--- config.mk ---
export PLATFORM = ihp-sg13g2
export DESIGN_NAME = traffic_conflict_monitor
export DESIGN_NICKNAME = d
export VERILOG_FILES = /design/src/rtl/traffic_conflict_monitor.sv
export SDC_FILE = /design/constraint.sdc
export NUM_CORES = 1
export LEC_CHECK = 0
export ABC_AREA = 0
export BUFFER_PORTS_ARGS = -buffer_cell sg13g2_buf_2
export CORE_MARGIN = 35
export CORE_UTILIZATION = 40
export CTS_BUF_LIST = sg13g2_buf_4
export DETAILED_ROUTE_END_ITERATION = 8
export GPL_ROUTABILITY_DRIVEN = 0
export GPL_TIMING_DRIVEN = 1
export PLACE_DENSITY_LB_ADDON = 0.3
export SLEW_MARGIN = 10
export SYNTH_ARGS = -nofsm -noshare
export SYNTH_HDL_FRONTEND = slang
export SYNTH_SLANG_ARGS = --single-unit
--- constraint.sdc ---
create_clock -name clk -period 3.62 [get_ports clk]
set_input_delay 0.724 -clock clk [delete_from_list [all_inputs] [get_ports clk]]
set_output_delay 0.724 -clock clk [all_outputs]
set_load 0.05 [all_outputs]
--- src/rtl/traffic_conflict_monitor.sv ---
// traffic_conflict_monitor: watches the signal-controller lamp outputs for
// conflicting greens, illegal phase sequencing and short yellows, latches the
// first fault and drives a flashing-red output while faulted.
// Build macro MON_WATCHDOG_EN enables the per-phase dwell watchdog (code 6).
module traffic_conflict_monitor #(
  parameter int unsigned MIN_YELLOW = 5,
  parameter int unsigned MAX_DWELL  = 200,
  parameter int unsigned FLASH_DIV  = 4
) (
  input  logic       clk,
  input  logic       rst_n,
  input  logic       n_left_green,
  input  logic       s_left_green,
  input  logic       e_left_green,
  input  logic       w_left_green,
  input  logic       ns_green,
  input  logic       ew_green,
  input  logic       ns_yellow,
  input  logic       ew_yellow,
  input  logic       ns_red,
  input  logic       ew_red,
  input  logic       clr_fault,
  output logic       fault,
  output logic [2:0] fault_code,
  output logic [3:0] phase,
  output logic [7:0] cycle_cnt,
  output logic       flash_out
);

  localparam int unsigned LAMP_W  = 10;
  localparam int unsigned DWELL_W = 8;
  localparam int unsigned CODE_W  = 3;
  localparam int unsigned CNT_W   = 8;
  localparam int unsigned DIV_W   = 8;

  // Bit positions inside the sampled lamp vector
  localparam int unsigned L_NL  = 9;
  localparam int unsigned L_SL  = 8;
  localparam int unsigned L_NSG = 7;
  localparam int unsigned L_NSY = 6;
  localparam int unsigned L_EL  = 5;
  localparam int unsigned L_WL  = 4;
  localparam int unsigned L_EWG = 3;
  localparam int unsigned L_EWY = 2;
  localparam int unsigned L_NSR = 1;
  localparam int unsigned L_EWR = 0;

  localparam logic [CODE_W-1:0] C_NONE    = CODE_W'(0);
  localparam logic [CODE_W-1:0] C_CROSS   = CODE_W'(1);
  localparam logic [CODE_W-1:0] C_RED_GO  = CODE_W'(2);
  localparam logic [CODE_W-1:0] C_DARK    = CODE_W'(3);
  localparam logic [CODE_W-1:0] C_ILLEGAL = CODE_W'(4);
  localparam logic [CODE_W-1:0] C_SHORT_Y = CODE_W'(5);
  localparam logic [CODE_W-1:0] C_WDOG    = CODE_W'(6);

  localparam logic [DWELL_W-1:0] WDOG_LIMIT = DWELL_W'(MAX_DWELL - 1);
  localparam logic [DIV_W-1:0]   FLASH_LAST = DIV_W'(FLASH_DIV - 1);

`ifdef MON_WATCHDOG_EN
  localparam bit WDOG_EN = 1'b1;
`else
  localparam bit WDOG_EN = 1'b0;
`endif

  typedef enum logic [3:0] {
    PH_SYNC    = 4'd0,
    PH_NL      = 4'd1,
    PH_SL      = 4'd2,
    PH_NSG     = 4'd3,
    PH_NSY     = 4'd4,
    PH_EL      = 4'd5,
    PH_WL      = 4'd6,
    PH_EWG     = 4'd7,
    PH_EWY     = 4'd8,
    PH_ALLRED  = 4'd9,
    PH_INVALID = 4'd15
  } phase_e;

  // Next phase in the fixed controller ring
  function automatic phase_e succ(input phase_e p);
    case (p)
      PH_NL:   succ = PH_SL;
      PH_SL:   succ = PH_NSG;
      PH_NSG:  succ = PH_NSY;
      PH_NSY:  succ = PH_EL;
      PH_EL:   succ = PH_WL;
      PH_WL:   succ = PH_EWG;
      PH_EWG:  succ = PH_EWY;
      PH_EWY:  succ = PH_NL;
      default: succ = PH_INVALID;
    endcase
  endfunction

  function automatic logic is_named(input phase_e p);
    is_named = (p >= PH_NL) && (p <= PH_EWY);
  endfunction

  logic [LAMP_W-1:0]  lamp_c, lamp_q;
  logic               vld_q;
  phase_e             phase_q, phase_d, last_q, last_d, dec_c;
  logic [DWELL_W-1:0] dwell_q, dwell_d;
  logic               first_q, first_d;
  logic               fault_q, fault_d;
  logic [CODE_W-1:0]  code_q, code_d, conf_c, cause_c;
  logic [CNT_W-1:0]   cyc_q, cyc_d;
  logic               flash_q, flash_d;
  logic [DIV_W-1:0]   fdiv_q, fdiv_d;
  logic               ns_go_c, ew_go_c, one_go_c, legal_c;

  assign lamp_c = {n_left_green, s_left_green, ns_green, ns_yellow,
                   e_left_green, w_left_green, ew_green, ew_yellow,
                   ns_red, ew_red};

  // Decode the sampled lamps into a phase and a conflict code
  always_comb begin
    ns_go_c  = lamp_q[L_NL] | lamp_q[L_SL] | lamp_q[L_NSG] | lamp_q[L_NSY];
    ew_go_c  = lamp_q[L_EL] | lamp_q[L_WL] | lamp_q[L_EWG] | lamp_q[L_EWY];
    one_go_c = $onehot(lamp_q[L_NL:L_EWY]);
    dec_c    = PH_INVALID;
    if (one_go_c && ns_go_c && lamp_q[L_EWR]) begin
      if      (lamp_q[L_NL])  dec_c = PH_NL;
      else if (lamp_q[L_SL])  dec_c = PH_SL;
      else if (lamp_q[L_NSG]) dec_c = PH_NSG;
      else                    dec_c = PH_NSY;
    end else if (one_go_c && ew_go_c && lamp_q[L_NSR]) begin
      if      (lamp_q[L_EL])  dec_c = PH_EL;
      else if (lamp_q[L_WL])  dec_c = PH_WL;
      else if (lamp_q[L_EWG]) dec_c = PH_EWG;
      else                    dec_c = PH_EWY;
    end else if (!ns_go_c && !ew_go_c && lamp_q[L_NSR] && lamp_q[L_EWR]) begin
      dec_c = PH_ALLRED;
    end

    conf_c = C_NONE;
    if (ns_go_c && ew_go_c) begin
      conf_c = C_CROSS;
    end else if ((lamp_q[L_NSR] && ns_go_c) || (lamp_q[L_EWR] && ew_go_c)) begin
      conf_c = C_RED_GO;
    end else if ((!lamp_q[L_NSR] && !ns_go_c) || (!lamp_q[L_EWR] && !ew_go_c)) begin
      conf_c = C_DARK;
    end
  end

  // Phase tracking, fault latching and flash generation
  always_comb begin
    phase_d = phase_q;
    last_d  = last_q;
    dwell_d = dwell_q;
    first_d = first_q;
    fault_d = fault_q;
    code_d  = code_q;
    cyc_d   = cyc_q;
    flash_d = flash_q;
    fdiv_d  = fdiv_q;
    cause_c = C_NONE;
    legal_c = 1'b1;

    if (vld_q) begin
      if (fault_q) begin
        if (clr_fault && (conf_c == C_NONE)) begin
          phase_d = PH_SYNC;
          last_d  = PH_SYNC;
          dwell_d = '0;
          first_d = 1'b0;
          fault_d = 1'b0;
          code_d  = C_NONE;
          flash_d = 1'b0;
          fdiv_d  = '0;
        end else if (fdiv_q == FLASH_LAST) begin
          flash_d = ~flash_q;
          fdiv_d  = '0;
        end else begin
          fdiv_d = fdiv_q + DIV_W'(1);
        end
      end else begin
        cause_c = conf_c;
        if (phase_q == PH_SYNC) begin
          // First named phase after sync is taken on trust
          if (is_named(dec_c)) begin
            phase_d = dec_c;
            dwell_d = '0;
            first_d = 1'b1;
          end
        end else if (dec_c == phase_q) begin
          if (dwell_q != {DWELL_W{1'b1}}) dwell_d = dwell_q + DWELL_W'(1);
          if (WDOG_EN && (dwell_d == WDOG_LIMIT) && (cause_c == C_NONE)) cause_c = C_WDOG;
        end else begin
          if (phase_q == PH_ALLRED) legal_c = (dec_c == PH_ALLRED) || (dec_c == succ(last_q));
          else                      legal_c = (dec_c == PH_ALLRED) || (dec_c == succ(phase_q));
          if (!legal_c && (cause_c == C_NONE)) cause_c = C_ILLEGAL;
          // dwell_q counts the cycles held beyond the entry cycle
          if (((phase_q == PH_NSY) || (phase_q == PH_EWY)) && !first_q &&
              (({1'b0, dwell_q} + 9'd1) < 9'(MIN_YELLOW)) && (cause_c == C_NONE))
            cause_c = C_SHORT_Y;
          if ((phase_q == PH_EWY) && (dec_c == PH_NL)) cyc_d = cyc_q + CNT_W'(1);
          phase_d = dec_c;
          dwell_d = '0;
          first_d = 1'b0;
        end
        if (is_named(phase_d)) last_d = phase_d;
        if (cause_c != C_NONE) begin
          fault_d = 1'b1;
          code_d  = cause_c;
          flash_d = 1'b1;
          fdiv_d  = '0;
        end
      end
    end
  end

  // State registers, including the lamp sample stage
  always_ff @(posedge clk or negedge rst_n) begin
    if (!rst_n) begin
      lamp_q  <= '0;
      vld_q   <= 1'b0;
      phase_q <= PH_SYNC;
      last_q  <= PH_SYNC;
      dwell_q <= '0;
      first_q <= 1'b0;
      fault_q <= 1'b0;
      code_q  <= C_NONE;
      cyc_q   <= '0;
      flash_q <= 1'b0;
      fdiv_q  <= '0;
    end else begin
      lamp_q  <= lamp_c;
      vld_q   <= 1'b1;
      phase_q <= phase_d;
      last_q  <= last_d;
      dwell_q <= dwell_d;
      first_q <= first_d;
      fault_q <= fault_d;
      code_q  <= code_d;
      cyc_q   <= cyc_d;
      flash_q <= flash_d;
      fdiv_q  <= fdiv_d;
    end
  end

  assign fault      = fault_q;
  assign fault_code = code_q;
  assign phase      = phase_q;
  assign cycle_cnt  = cyc_q;
  assign flash_out  = flash_q;

endmodule

## After elaboration in Yosys (flattened, before gate mapping)

Memory sizes are Yosys's and may differ from the RTL's.
Cells that the tools add are included.

- Bits in registers: 49
- Bits in read-only memories: 128
- Input port bits: 13
- Output and inout port bits: 17
- Word-level logic and storage cells: 171
- Memories kept: 2

- $add $sub $neg: 11
- $lt $le $gt $ge: 5
- Equality and inequality tests: 16
- Multiplexer cells: 71
- Bitwise gates (word level): 10
- Reduce and logical (&&, ||, !) cells: 45

Memories:

| memory | depth | width | read ports | clocked after Yosys merged registers in | write ports | RTL line | source |
|---|---|---|---|---|---|---|---|
| (name not given) | 16 | 4 | 1 | 0 | 0 | 81 | `case (p)` |
| (name not given) | 16 | 4 | 1 | 0 | 0 | 81 |  |

Operators by type and width:

| operator | count |
|---|---|
| 4-bit 2-to-1 mux | 24 |
| 8-bit 2-to-1 mux | 10 |
| 3-bit 2-to-1 mux | 17 |
| 8-bit by 1-bit adder with 8-bit output (second input constant) | 3 |
| 1-bit logical AND | 20 |
| 1-bit 2-to-1 mux | 17 |
| 4-bit equality test | 3 |
| 4-bit equality test (second input constant) | 3 |
| 8-bit by 1-bit adder with 9-bit output (second input constant) | 1 |
| 9-bit by 3-bit less-than comparator with 1-bit output (second input constant) | 1 |
| 3-bit AND reduction | 3 |
| 1-bit by 1-bit adder with 2-bit output | 4 |
| 4-bit by 1-bit equality test with 1-bit output (second input constant) | 2 |
| 8-bit by 2-bit equality test with 1-bit output (second input constant) | 1 |
| 4-bit by 1-bit greater-or-equal comparator with 1-bit output (second input constant) | 2 |
| 4-bit <= comparator (second input constant) | 2 |
| 8-bit != test (second input constant) | 1 |
| 4-bit AND reduction | 2 |
| 2-bit by 2-bit adder with 3-bit output | 2 |
| 1-bit logical NOT | 6 |
| 3-bit logical NOT | 2 |
| 2-bit 2-to-1 mux | 3 |
| 1-bit bitwise OR | 6 |
| 1-bit logical OR | 5 |
| 13 further kinds | 18 |

## Longest topological paths before layout

Gate-level depths: netlist of the first run.

- Word-level depth: 39
- Gate-level depth with buffers: 14
- Depth with buffers taken out: 10

## Worst setup path before layout of the first run

Ideal clock, no wire load.

- Kind: reg2reg
- From: register phase_q[0], in the netlist phase[0]
- To: register fdiv_q[0]
- Setup time: 0.130 ns
- Arrival time: 1.762 ns
- Data required time: 3.490 ns
- Setup slack: 1.728 ns
- Stages on the path, launching flop included: 13
- Buffers on the path: 2
- Clock period less this slack: 1.892 ns
- Cells stage by stage: dfrbpq_1 -> buf_8 -> nor4_2 -> a21o_2 -> or3_1 -> nand4_1 -> a21o_1 -> a22oi_1 -> a21oi_2 -> a221oi_1 -> buf_2 -> a21oi_2 -> o21ai_1

- Cells in the longest elaborated chain, start to end: 30
- Elaborated cells between the ends (all ways): 38
- Those cells by class: 5 x eq/ne; 20 x mux; 12 x reduce/logical; 1 x memory

Ends and longest elaborated chain:

| what | RTL line | source |
|---|---|---|
| start: declaration | 100 | `phase_e phase_q, phase_d, last_q, last_d, dec_c;` |
| start signal: assignment | 228 | `phase_q <= phase_d;` |
| memory read 16 x 4 bit | -- |  |
| 4-bit 2-to-1 mux | 188 | `if (phase_q == PH_ALLRED) legal_c = (dec_c == PH_ALLRED) \|\| (dec_c == succ(last_q));` |
| 4-bit 2-to-1 mux | 184 | `end else if (dec_c == phase_q) begin` |
| 4-bit 2-to-1 mux | 177 | `if (phase_q == PH_SYNC) begin` |
| 4-bit 2-to-1 mux | 159 | `if (fault_q) begin` |
| 4-bit 2-to-1 mux | 158 | `if (vld_q) begin` |
| 4-bit equality test | 189 | `else legal_c = (dec_c == PH_ALLRED) \|\| (dec_c == succ(phase_q));` |
| 1-bit logical OR | 189 |  |
| (+14 left out) | -- |  |
| 3-bit 2-to-1 mux | 192 | `if (((phase_q == PH_NSY) \|\| (phase_q == PH_EWY)) && !first_q &&` |
| 3-bit 2-to-1 mux | 184 |  |
| 3-bit 2-to-1 mux * | 177 |  |
| 3-bit 2-to-1 mux * | 159 |  |
| 3-bit 2-to-1 mux * | 158 |  |
| 3-bit nonzero test * | 201 | `if (cause_c != C_NONE) begin` |
| 2-bit nonzero test (no source line) * | -- |  |
| 2-bit AND reduction (no source line) * | -- |  |
| end signal: assignment | 236 | `fdiv_q <= fdiv_d;` |
| end: declaration | 107 | `logic [DIV_W-1:0] fdiv_q, fdiv_d;` |

Mark *: on every way between the ends. The rest lies on a longest branch, timed or not. The select of a mux whose other input is x is not followed.
A chain may end at the register's enable or synchronous reset.

## Worst setup path after layout of the first run

- From: register lamp_q[9]
- To: register fdiv_q[6]

- Cells in the longest elaborated chain, start to end: 34
- Elaborated cells between the ends (all ways): 59
- Those cells by class: 3 x add/sub; 5 x eq/ne; 24 x mux; 3 x bitwise; 24 x reduce/logical

Ends and longest elaborated chain:

| what | RTL line | source |
|---|---|---|
| start: declaration | 98 | `logic [LAMP_W-1:0] lamp_c, lamp_q;` |
| start signal: assignment | 226 | `lamp_q <= lamp_c;` |
| parallel branches: the longest is 34 deep, another holds 3-bit by 3-bit adder with 4-bit output | -- |  |

Parallel ways; which one is timed is not known. The select of a mux whose other input is x is not followed.

==> results of run 1 <==
==> Yosys cell counts (all sizes together), types with 8 or more instances <==
cell	instances	area, um^2
o21ai	52	471.7
dfrbpq	49	2400
a21oi	38	377.4
buf	36	426.4
nand2	33	243.1
nor2	25	185.1
inv	24	132.5
a21o	16	206.8
nand3	16	145.2
a22oi	14	151.9
and2	13	117.9
nor4	13	206.8
nand4	10	108.9
nor3	9	81.65
xnor2	8	116.1
==> power by group through the flow <==
stage | Combinational, mW | Clock (mW) | Sequential, mW
global route | 0.692 | 0.253 | 0.944
finish | 0.626 | 0.228 | 0.931
CTS | 0.624 | 0.234 | 0.933
floorplan | 0.461 | 0 | 0.960
detailed placement | 0.620 | 0 | 0.943
global placement | 0.608 | 0 | 0.941
==> through the flow <==
stage / std cells / utilization (%) / area (um^2) / hold WS [ps]
6_report: 453 / 43.86 / 6340 / 280.1
5_1_grt: 453 / 43.86 / 6340 / 299.4
4_1_cts: 453 / 43.86 / 6340 / 285.2
3_5_place_dp: 437 / 42.69 / 6171 / 271.7
3_3_place_gp: 437 / 42.69 / 6171 / 270.1
2_1_floorplan: 415 / - / 6124 / 270.6
==> cell type report <==
class,count,area (um^2)
tie cells,1,7.258
clock buffers,9,130.6
inverters,24,132.5
flip-flops and latches,49,2400
repair buffers,58,473.6
clock inverters,7,38.10
fillers,910,8116
multi-input cells,305,3157
==> per-layer routing <==
metal | vias up | GRT usage [%] | wire, um
Metal3 | 48 | 6.819 | 5132
Metal4 | 0 | 0 | 260
Metal2 | 1366 | 10.45 | 6276
Metal5 | - | 0 | 0
Metal1 | 1571 | - | -
==> state kept, by name, summed over array words and instances, names as in the netlist <==
name and count:
fault_code 3, last_q 4, lamp_q 10, phase 4, fault 1, cycle_cnt 8
dwell_q 8, flash_out 1, fdiv_q 8, first_q 1, vld_q 1
==> worst min path at each step <==
stage	slack [ps]	startpoint	endpoint
4_1_cts	290	cycle_cnt[7]	cycle_cnt[7]
6_report	280	cycle_cnt[7]	cycle_cnt[7]
3_5_place_dp	270	cycle_cnt[7]	cycle_cnt[7]
3_3_place_gp	270	cycle_cnt[7]	cycle_cnt[7]
2_1_floorplan	270	dwell_q[5]	dwell_q[5]
5_1_grt	300	cycle_cnt[7]	cycle_cnt[7]
==> cell usage in the layout, fill, tap and decap left out, types with 8 or more instances in the layout <==
cell,synthesis,layout
o21ai_1,52,52
dfrbpq_1,49,49
a21oi_1,32,32
nand2_1,32,32
inv_1,23,30
buf_2,11,29
buf_1,15,29
nor2_1,24,24
nand3_1,16,16
a22oi_1,14,14
a21o_1,14,14
and2_1,13,13
nand4_1,10,10
nor3_1,9,9
buf_4,2,9
xnor2_1,8,8
==> critical path: stages (launching register included) <==
cell and delay (ps):
dfrbpq_1 210, buf_1 150, or4_1 290, a22oi_1 260, nand3_1 250, a21o_1 170, a22oi_1 180, a21oi_2 110
a221oi_1 330, a21oi_2 260, o21ai_1 140
==> cells by family after synthesis <==
kind of cell | count (synthesis)
multiplexers | 7
buffers and inverters | 60
AND/OR/NAND/NOR | 158
AO/OA/AOI/OAI | 126
other | 1
flip-flops | 49
XOR/XNOR | 14
==> impl_metrics.ini, run 1 <==
[finish]
area_growth_pct = 3.526
final_layout_size_suffix_gt1_share_pct = 12.58
final_nets = 461
n_antenna_cell = 0

[synthesis]
synth_fp_nets = 428
synth.avg_cell_area_um2 = 14.76
synth_comb_area_leader = simple AND/OR/NAND/NOR gates
ys_types = 37
syn-cell-area_mm2 = 0.006124
post_synth_xor_area_fraction_pct = 3.319
synth_compound_area_share_pct = 21.15
synth_mux_area_share_pct = 2.074
yosys_warnings = 1
synth-simple-area-share_pct = 25.01
ys_ff_latch = 49
synth_flop_cell = dfrbpq_1
seq_area_frac_synth_pct = 39.20
synthCells = 415

[worst_setup_path]
critPathLaunchType = register
critPathCaptureType = register
regToRegSetupSlack_ps = 1140
worstSetupPathType = register to register
crit_fanout = 8
required_ps = 3720
arrival_ps = 2580
reg2reg_depth = 10
worstSetupStartpoint = lamp_q[9]
crit_end = fdiv_q[6]
reg2reg_to = fdiv_q[6]
r2r-start = lamp_q[9]

[power_and_ir_drop]
seq_power_share_pct = 52.2
leakagePower_nw = 528.0
power.total_mw = 1.786
p_sw_share_pct = 33.45
p_switching_mw = 0.5974
vdd_ir_drop_max_mv = 4.570
internal_power_mw = 1.188
combPwrFrac_pct = 35.1
power_density_mw_per_mm2 = 281.7
p_clk_share_pct = 12.8

[timing]
rsz0062_at_grt = no
fin_setup_tns_ps = 0
worstMarginPinSlew_ps = 360.0
finalMaxSlewViolations = 0
max_clock_freq_ghz = 0.4027
drv_fanout = 0
max_slew_margin_pct = 85.64
post-route-min-period_ps = 2483
skew_ps = 10.64
setup_viol = 0
finalCritPeriodShare_pct = 68.59
hold_viol_final = 0
fin_ws_ps = 1137

[die]
taps = 0
start_util_pct = 42.36
floorplan.core_area_mm2 = 0.01446
dieArea_mm2 = 0.03753
ioPinCount = 30
die_w_um = 193.7
row_count = 31
die_height_um = 193.7

[routing]
wirelength_um = 11670
vias = 2985
via_per_inst = 6.589
antenna_left = 0
wl_per_cell_um = 25.76
drt_iter0_drc = 121
drtPass1Iterations = 4
drc = 0

[clock_network]
cts_tree = done
holdBufCountCts = 0
cts_buffers = 9
clkSlewWorstSetupHoldPaths_ps = 50
cts_setup_buffers = 0
cts.sink_count = 49
clk_latency_ps = 240
cts_max_level = 3
cts-resized-gates = 0
cts-root-buf = buf_4
cts_buffer_depth = 2

[grt]
grt_pass1_vias = 2919
grt_max_degree = 9
grt_pass1_wl_um = 18540
gr-usage-all-layers_pct = 4.225
grt_overflow = 0
antenna_found_initial = 0

[placed_design]
pre_cts_ws_ps = 1183
io_buffers = 29
dp_hpwl_um = 9137

[min_path]
hold_depth = 1
hold_class = register to register

[outcome]
status = finished clean

[run]
maxCapViolCount = 0
Power figures use the tool's default switching activity.
==> run 2, diff against run 1 <==
ABC_AREA = 1   (was 0)
clock period = 2.11 ns   (was 3.62 ns; I/O delays follow)
==> impl_metrics.ini, run 2 <==
[routing]
drt_iter0_drc = 126
wl_per_cell_um = 20.85
wirelength_um = 9822
antenna_left = 0
via_per_inst = 5.637
drc = 0
drtPass1Iterations = 4
vias = 2655

[clock_network]
cts_tree = done
clkSlewWorstSetupHoldPaths_ps = 50
cts.sink_count = 49
cts_buffer_depth = 2
clk_latency_ps = 240
cts_buffers = 9
cts_max_level = 3
cts-root-buf = buf_4

[synthesis]
yosys_warnings = 1
synth_top_area_share_pct = 44.65
synth_fp_nets = 396
ys_ff_latch = 49
syn-cell-area_mm2 = 0.005376
synth_top_area_cell = dfrbpq_1
synth.cells.most_frequent = nand2_1 (64), dfrbpq_1 (49), inv_1 (47)
synth.avg_cell_area_um2 = 14.04
ys_types = 33
synthCells = 383
synth_area_leaders = dfrbpq_1 (45%), nand2_1 (8.6%), nand3_1 (4.9%)
synth_flop_cell = dfrbpq_1
yosysMostFrequentCell = nand2_1
seq_area_frac_synth_pct = 44.65

[grt]
grt_pass1_wl_um = 15320
globalRoutemetal2Util_pct = 10.11
use_metal3_pct = 5.770
grt_max_degree = 9
antenna_found_initial = 0
gr-usage-all-layers_pct = 3.856
grt.busiest_layer = Metal2
grt_overflow = 0
grt_pass1_vias = 2555
use_metal4_pct = 0

[worst_setup_path]
critPathCaptureType = register
worstSetupPathType = register to register
required_ps = 2210
crit_fanout = 4
reg2reg_depth = 23
arrival_ps = 2240
critPathLaunchType = register

[power_and_ir_drop]
p_sw_share_pct = 24.00
combPwrFrac_pct = 19.0
vdd_ir_drop_max_mv = 3.238
internal_power_mw = 1.664
p_switching_mw = 0.5255
seq_power_share_pct = 63.6
leakagePower_nw = 428.5
power.total_mw = 2.190
power_density_mw_per_mm2 = 352.8
p_clk_share_pct = 17.4

[outcome]
status = finished with violations
failed_checks = setup timing

[finish]
regMostFlops = lamp_q
multi_input_area_mm2 = 0.002624
fill_cells = 774
final_area_mm2 = 0.006207
final_nets = 479
largest_reg_flops = 10
regArea_mm2 = 0.002404
n_antenna_cell = 0
layout_common_cells = nand2_1 (54), inv_1 (53), dfrbpq_1 (47)
final_layout_size_suffix_gt1_share_pct = 23.57
layout_commonest_cell = nand2_1
area_growth_pct = 15.46

[die]
die_w_um = 185.9
taps = 0
die_height_um = 185.9
row_count = 29
floorplan.core_area_mm2 = 0.01268
ioPinCount = 30
dieArea_mm2 = 0.03457
start_util_pct = 42.40

[timing]
fin_ws_ps = -31.46
skew_ps = 6.663
finalMaxSlewViolations = 0
worstMarginPinSlew_ps = 239.2
post-route-min-period_ps = 2141
hold_viol_final = 0
max_clock_freq_ghz = 0.4670
setup_viol = 10
finalCritPeriodShare_pct = 101.5
drv_fanout = 0
whs_ps = 267.9
rsz0062_at_grt = yes
max_slew_margin_pct = 90.46

[run]
maxCapViolCount = 0

[min_path]
hold_class = primary input to register
hold_depth = 1

[placed_design]
dp_hpwl_um = 7686
post_dp_cell_area_mm2 = 0.005799
io_buffers = 29
run 2: cell types whose count changed after synthesis, moves of 9 or more:
cell / delta
a22oi_1: -10
and2_1: -12
xnor2_1: +9
nand2_2: +22
nand3_1: +13
buf_2: -11
nor2_2: +9
inv_1: +24
buf_1: -14
nand2_1: +32
a21o_1: -14
o21ai_1: -23
run 2: final timing paths:
kind,startpoint,end,slack [ps]
min in group asynchronous,rst_n,cycle_cnt[4],400
setup reg to reg,lamp_q[2],fdiv_q[5],-30
setup / recovery,lamp_q[2],fdiv_q[5],-30
hold / removal,ew_green,lamp_q[3],270
max in group asynchronous,rst_n,fdiv_q[7],1170
hold reg to reg,cycle_cnt[5],cycle_cnt[5],290
run 2: layout make-up:
cell class,count,share of cell area [%]
multi-input combinational,273,42.27
inverter,58,5.788
clock inverter,7,0.6139
clock buffer,9,2.105
tie,1,0.1169
sequential,49,38.73
timing repair buffer,74,10.38
run 2: logic make-up (layout without fill, tap and decap cells):
logic type | count (synthesis) | count (layout) | synth area share, %
AO/OA/AOI/OAI | 61 | 61 | 10.83
XOR/XNOR | 21 | 21 | 5.670
buffers and inverters | 60 | 148 | 7.223
flip-flops | 49 | 49 | 44.65
multiplexers | 2 | 2 | 0.6750
other | 1 | 1 | 0.1350
AND/OR/NAND/NOR | 189 | 189 | 30.81
run 2: layer usage:
metal	wire (um)	part of all wire, %
Metal4	135	1.4
Metal3	3807	39
Metal2	5880	60
Metal5	0	0
run 2: what timing repair did:
action	in CTS	in global routing
hold buffers	0	0
pin swaps	1	23
endpoints found under the hold margin	0	0
setup buffers	1	19
setup endpoints to repair	21	27
gates resized for setup	4	18
run 2: power by group through the flow:
| stage | clock network (mW) | logic [mW] | registers (mW) |
|---|---|---|---|
| 2_1_floorplan | 0 | 0.236 | 1.44 |
| 3_3_place_gp | 0 | 0.392 | 1.41 |
| 3_5_place_dp | 0 | 0.396 | 1.41 |
| 4_1_cts | 0.394 | 0.401 | 1.39 |
| 5_1_grt | 0.435 | 0.462 | 1.40 |
| 6_report | 0.381 | 0.417 | 1.39 |
run 2: worst max-delay path, cell delays in order, from the launching register on:
cell and delay [ps]:
dfrbpq_2 220, inv_1 50, nand2_2 30, nand3_1 150, nand3_1 110, nand3_1 140
nand2_2 60, nand3_1 90, buf_4 100, nor2_2 90, nand2_2 70, nand2_2 50
nand2_2 60, nand2_2 40, nand2_2 80, xor2_1 130, nor2_2 90, nor2_2 40
nand2_2 40, nand2_2 80, nand2_2 80, buf_2 110, nand2_1 60, o21ai_1 50
run 2: through the flow:
stage | cells | setup TNS, ps | utilization, % | setup WS (ps)
after global routing | 471 | -4248 | 48.95 | -210.0
after detailed placement | 436 | -1079 | 45.73 | -106.1
after CTS | 453 | 0 | 47.26 | 1.590
final | 471 | -114.2 | 48.95 | -31.46
after global placement | 436 | -24.56 | 45.73 | -6.468
after floorplan | 383 | 0 | - | 182.9
==> run 3, diff against run 2 <==
CORE_UTILIZATION = 55   (was 40)
==> impl_metrics.ini, run 3 (same netlist as run 2, synthesis figures left out) <==
[outcome]
status = finished clean

[clock_network]
clk_latency_ps = 240
cts_tree = done
cts.sink_count = 49
cts-root-buf = buf_4
cts_max_level = 3
clkSlewWorstSetupHoldPaths_ps = 50
holdBufCountCts = 0
cts_buffer_depth = 2
cts_buffers = 9

[finish]
final_nets = 469
instances_no_fill = 461
layout_common_cells = nand2_1 (55), inv_1 (54), dfrbpq_1 (47)
largest_reg_flops = 10
finish.utilization_pct = 65.72
area_growth_pct = 13.67
final_layout_size_suffix_gt1_share_pct = 23.43
n_antenna_cell = 0
layout_commonest_cell = nand2_1
fill_cells = 475
regMostFlops = lamp_q

[timing]
post-route-min-period_ps = 2106
worstMarginPinSlew_ps = 222.7
finalCritPeriodShare_pct = 99.80
rsz0062_at_grt = yes
finalMaxSlewViolations = 0
setup_viol = 0
skew_ps = 8.757
drv_fanout = 0
max_clock_freq_ghz = 0.4749
hold_viol_final = 0
fin_setup_tns_ps = 0
max_slew_margin_pct = 91.12

[grt]
grt_max_degree = 9
grt_pass1_vias = 2666
grt_overflow = 0
antenna_found_initial = 0
gr-usage-all-layers_pct = 4.646
grt_pass1_wl_um = 15530

[power_and_ir_drop]
combPwrFrac_pct = 18.8
power_density_mw_per_mm2 = 355.8
p_sw_share_pct = 23.72
vdd_ir_drop_max_mv = 4.220
seq_power_share_pct = 64.1
p_switching_mw = 0.5156
internal_power_mw = 1.658
p_clk_share_pct = 17.2
leakagePower_nw = 231.0

[placed_design]
dp_hpwl_um = 7644
io_buffers = 29
dp.cells = 436

[routing]
drtPass1Iterations = 4
antenna_left = 0
wirelength_um = 9615
routed-wl-metal3_um = 3856
wl_metal4_um = 169
wl_metal2_um = 5574
wl_per_cell_um = 20.86
drt_iter0_drc = 124
drc = 0
via_per_inst = 5.792
vias = 2670

[die]
ioPinCount = 30
start_util_pct = 57.81
die_height_um = 168.9
die_w_um = 168.9
taps = 0
dieArea_mm2 = 0.02852
row_count = 25
floorplan.core_area_mm2 = 0.009299

[run]
maxCapViolCount = 0

[worst_setup_path]
critPathCaptureType = register
arrival_ps = 2210
crit_fanout = 6
reg2reg_depth = 22
required_ps = 2220
critPathLaunchType = register
worstSetupPathType = register to register

[min_path]
hold_class = primary input to register
hold_depth = 1
-- run 3: cell types whose count changed in the layout (fill, tap and decap cells not counted) --
cell and delta:
buf_1 -9, a21oi_1 -1, a21oi_2 +1, buf_8 -1, inv_1 +1, inv_2 -1
nand2_1 +1, nand2_2 -1, nor3_1 +1, nor3_2 -1
-- run 3: power by group through the flow --
stage / Clock [mW] / Combinational [mW] / Sequential [mW]
floorplan: 0 / 0.236 / 1.44
detailed placement: 0 / 0.398 / 1.41
CTS: 0.385 / 0.402 / 1.39
global route: 0.420 / 0.451 / 1.40
finish: 0.373 / 0.408 / 1.39
global placement: 0 / 0.389 / 1.41
-- run 3: layout make-up --
cell class	count	area (um^2)	share of cell area, %
clock inverters	7	38.10	0.6235
multi-input cells	273	2618	42.84
flip-flops and latches	49	2404	39.34
inverters	58	357.4	5.849
clock buffers	9	130.6	2.138
repair buffers	64	555.2	9.086
tie cells	1	7.258	0.1188
-- run 3: repair_timing --
action                                  CTS  global route
setup buffers                             4             6
pin swaps                                 1             9
endpoints found under the setup margin    8            25
gates resized for setup                   0            16
-- run 3: final timing paths --
check | slack (ps) | start | end
setup / recovery | 4 | lamp_q[2] | fdiv_q[5]
hold / removal | 270 | s_left_green | lamp_q[8]
setup reg to reg | 4 | lamp_q[2] | fdiv_q[5]
hold reg to reg | 290 | cycle_cnt[5] | cycle_cnt[5]
max in group asynchronous | 1210 | rst_n | last_q[3]
min in group asynchronous | 370 | rst_n | fdiv_q[7]
-- run 3: critical path, stage by stage (launching register included) --
cell and delay, ps:
dfrbpq_2 210, xnor2_1 100, nand2b_1 70, nand2_1 70, nand2_1 60, nand3_1 130
nand2_2 60, nand3_1 90, buf_4 100, nor2_2 80, nand3_1 160, nand2_2 70
xnor2_1 70, nor2_1 80, nand2_1 90, nor2_2 100, nor2_2 50, nand2_2 40
nand2_2 70, nand2_2 80, buf_1 100, nand2_2 50, o21ai_1 40
-- run 3: per-stage QoR --
stage / instance area, um^2 / power [mW] / setup WS [ps] / hold slack, ps
2_1_floorplan: 5376 / 1.681 / 182.9 / 266.6
3_3_place_gp: 5821 / 1.796 / 30.50 / 280.4
3_5_place_dp: 5821 / 1.806 / -65.49 / 282.3
4_1_cts: 6026 / 2.179 / 35.93 / 258.0
5_1_grt: 6111 / 2.271 / -224.0 / 238.0
6_report: 6111 / 2.174 / 4.309 / 272.2
-- run 3: metal layers --
layer / global-route usage [%] / vias to the layer above / share of wire [%]
Metal5: 0 / - / 0.16
Metal4: 0 / 2 / 1.8
Metal3: 7.192 / 45 / 40
Metal2: 11.88 / 1191 / 58
Metal1: - / 1432 / -
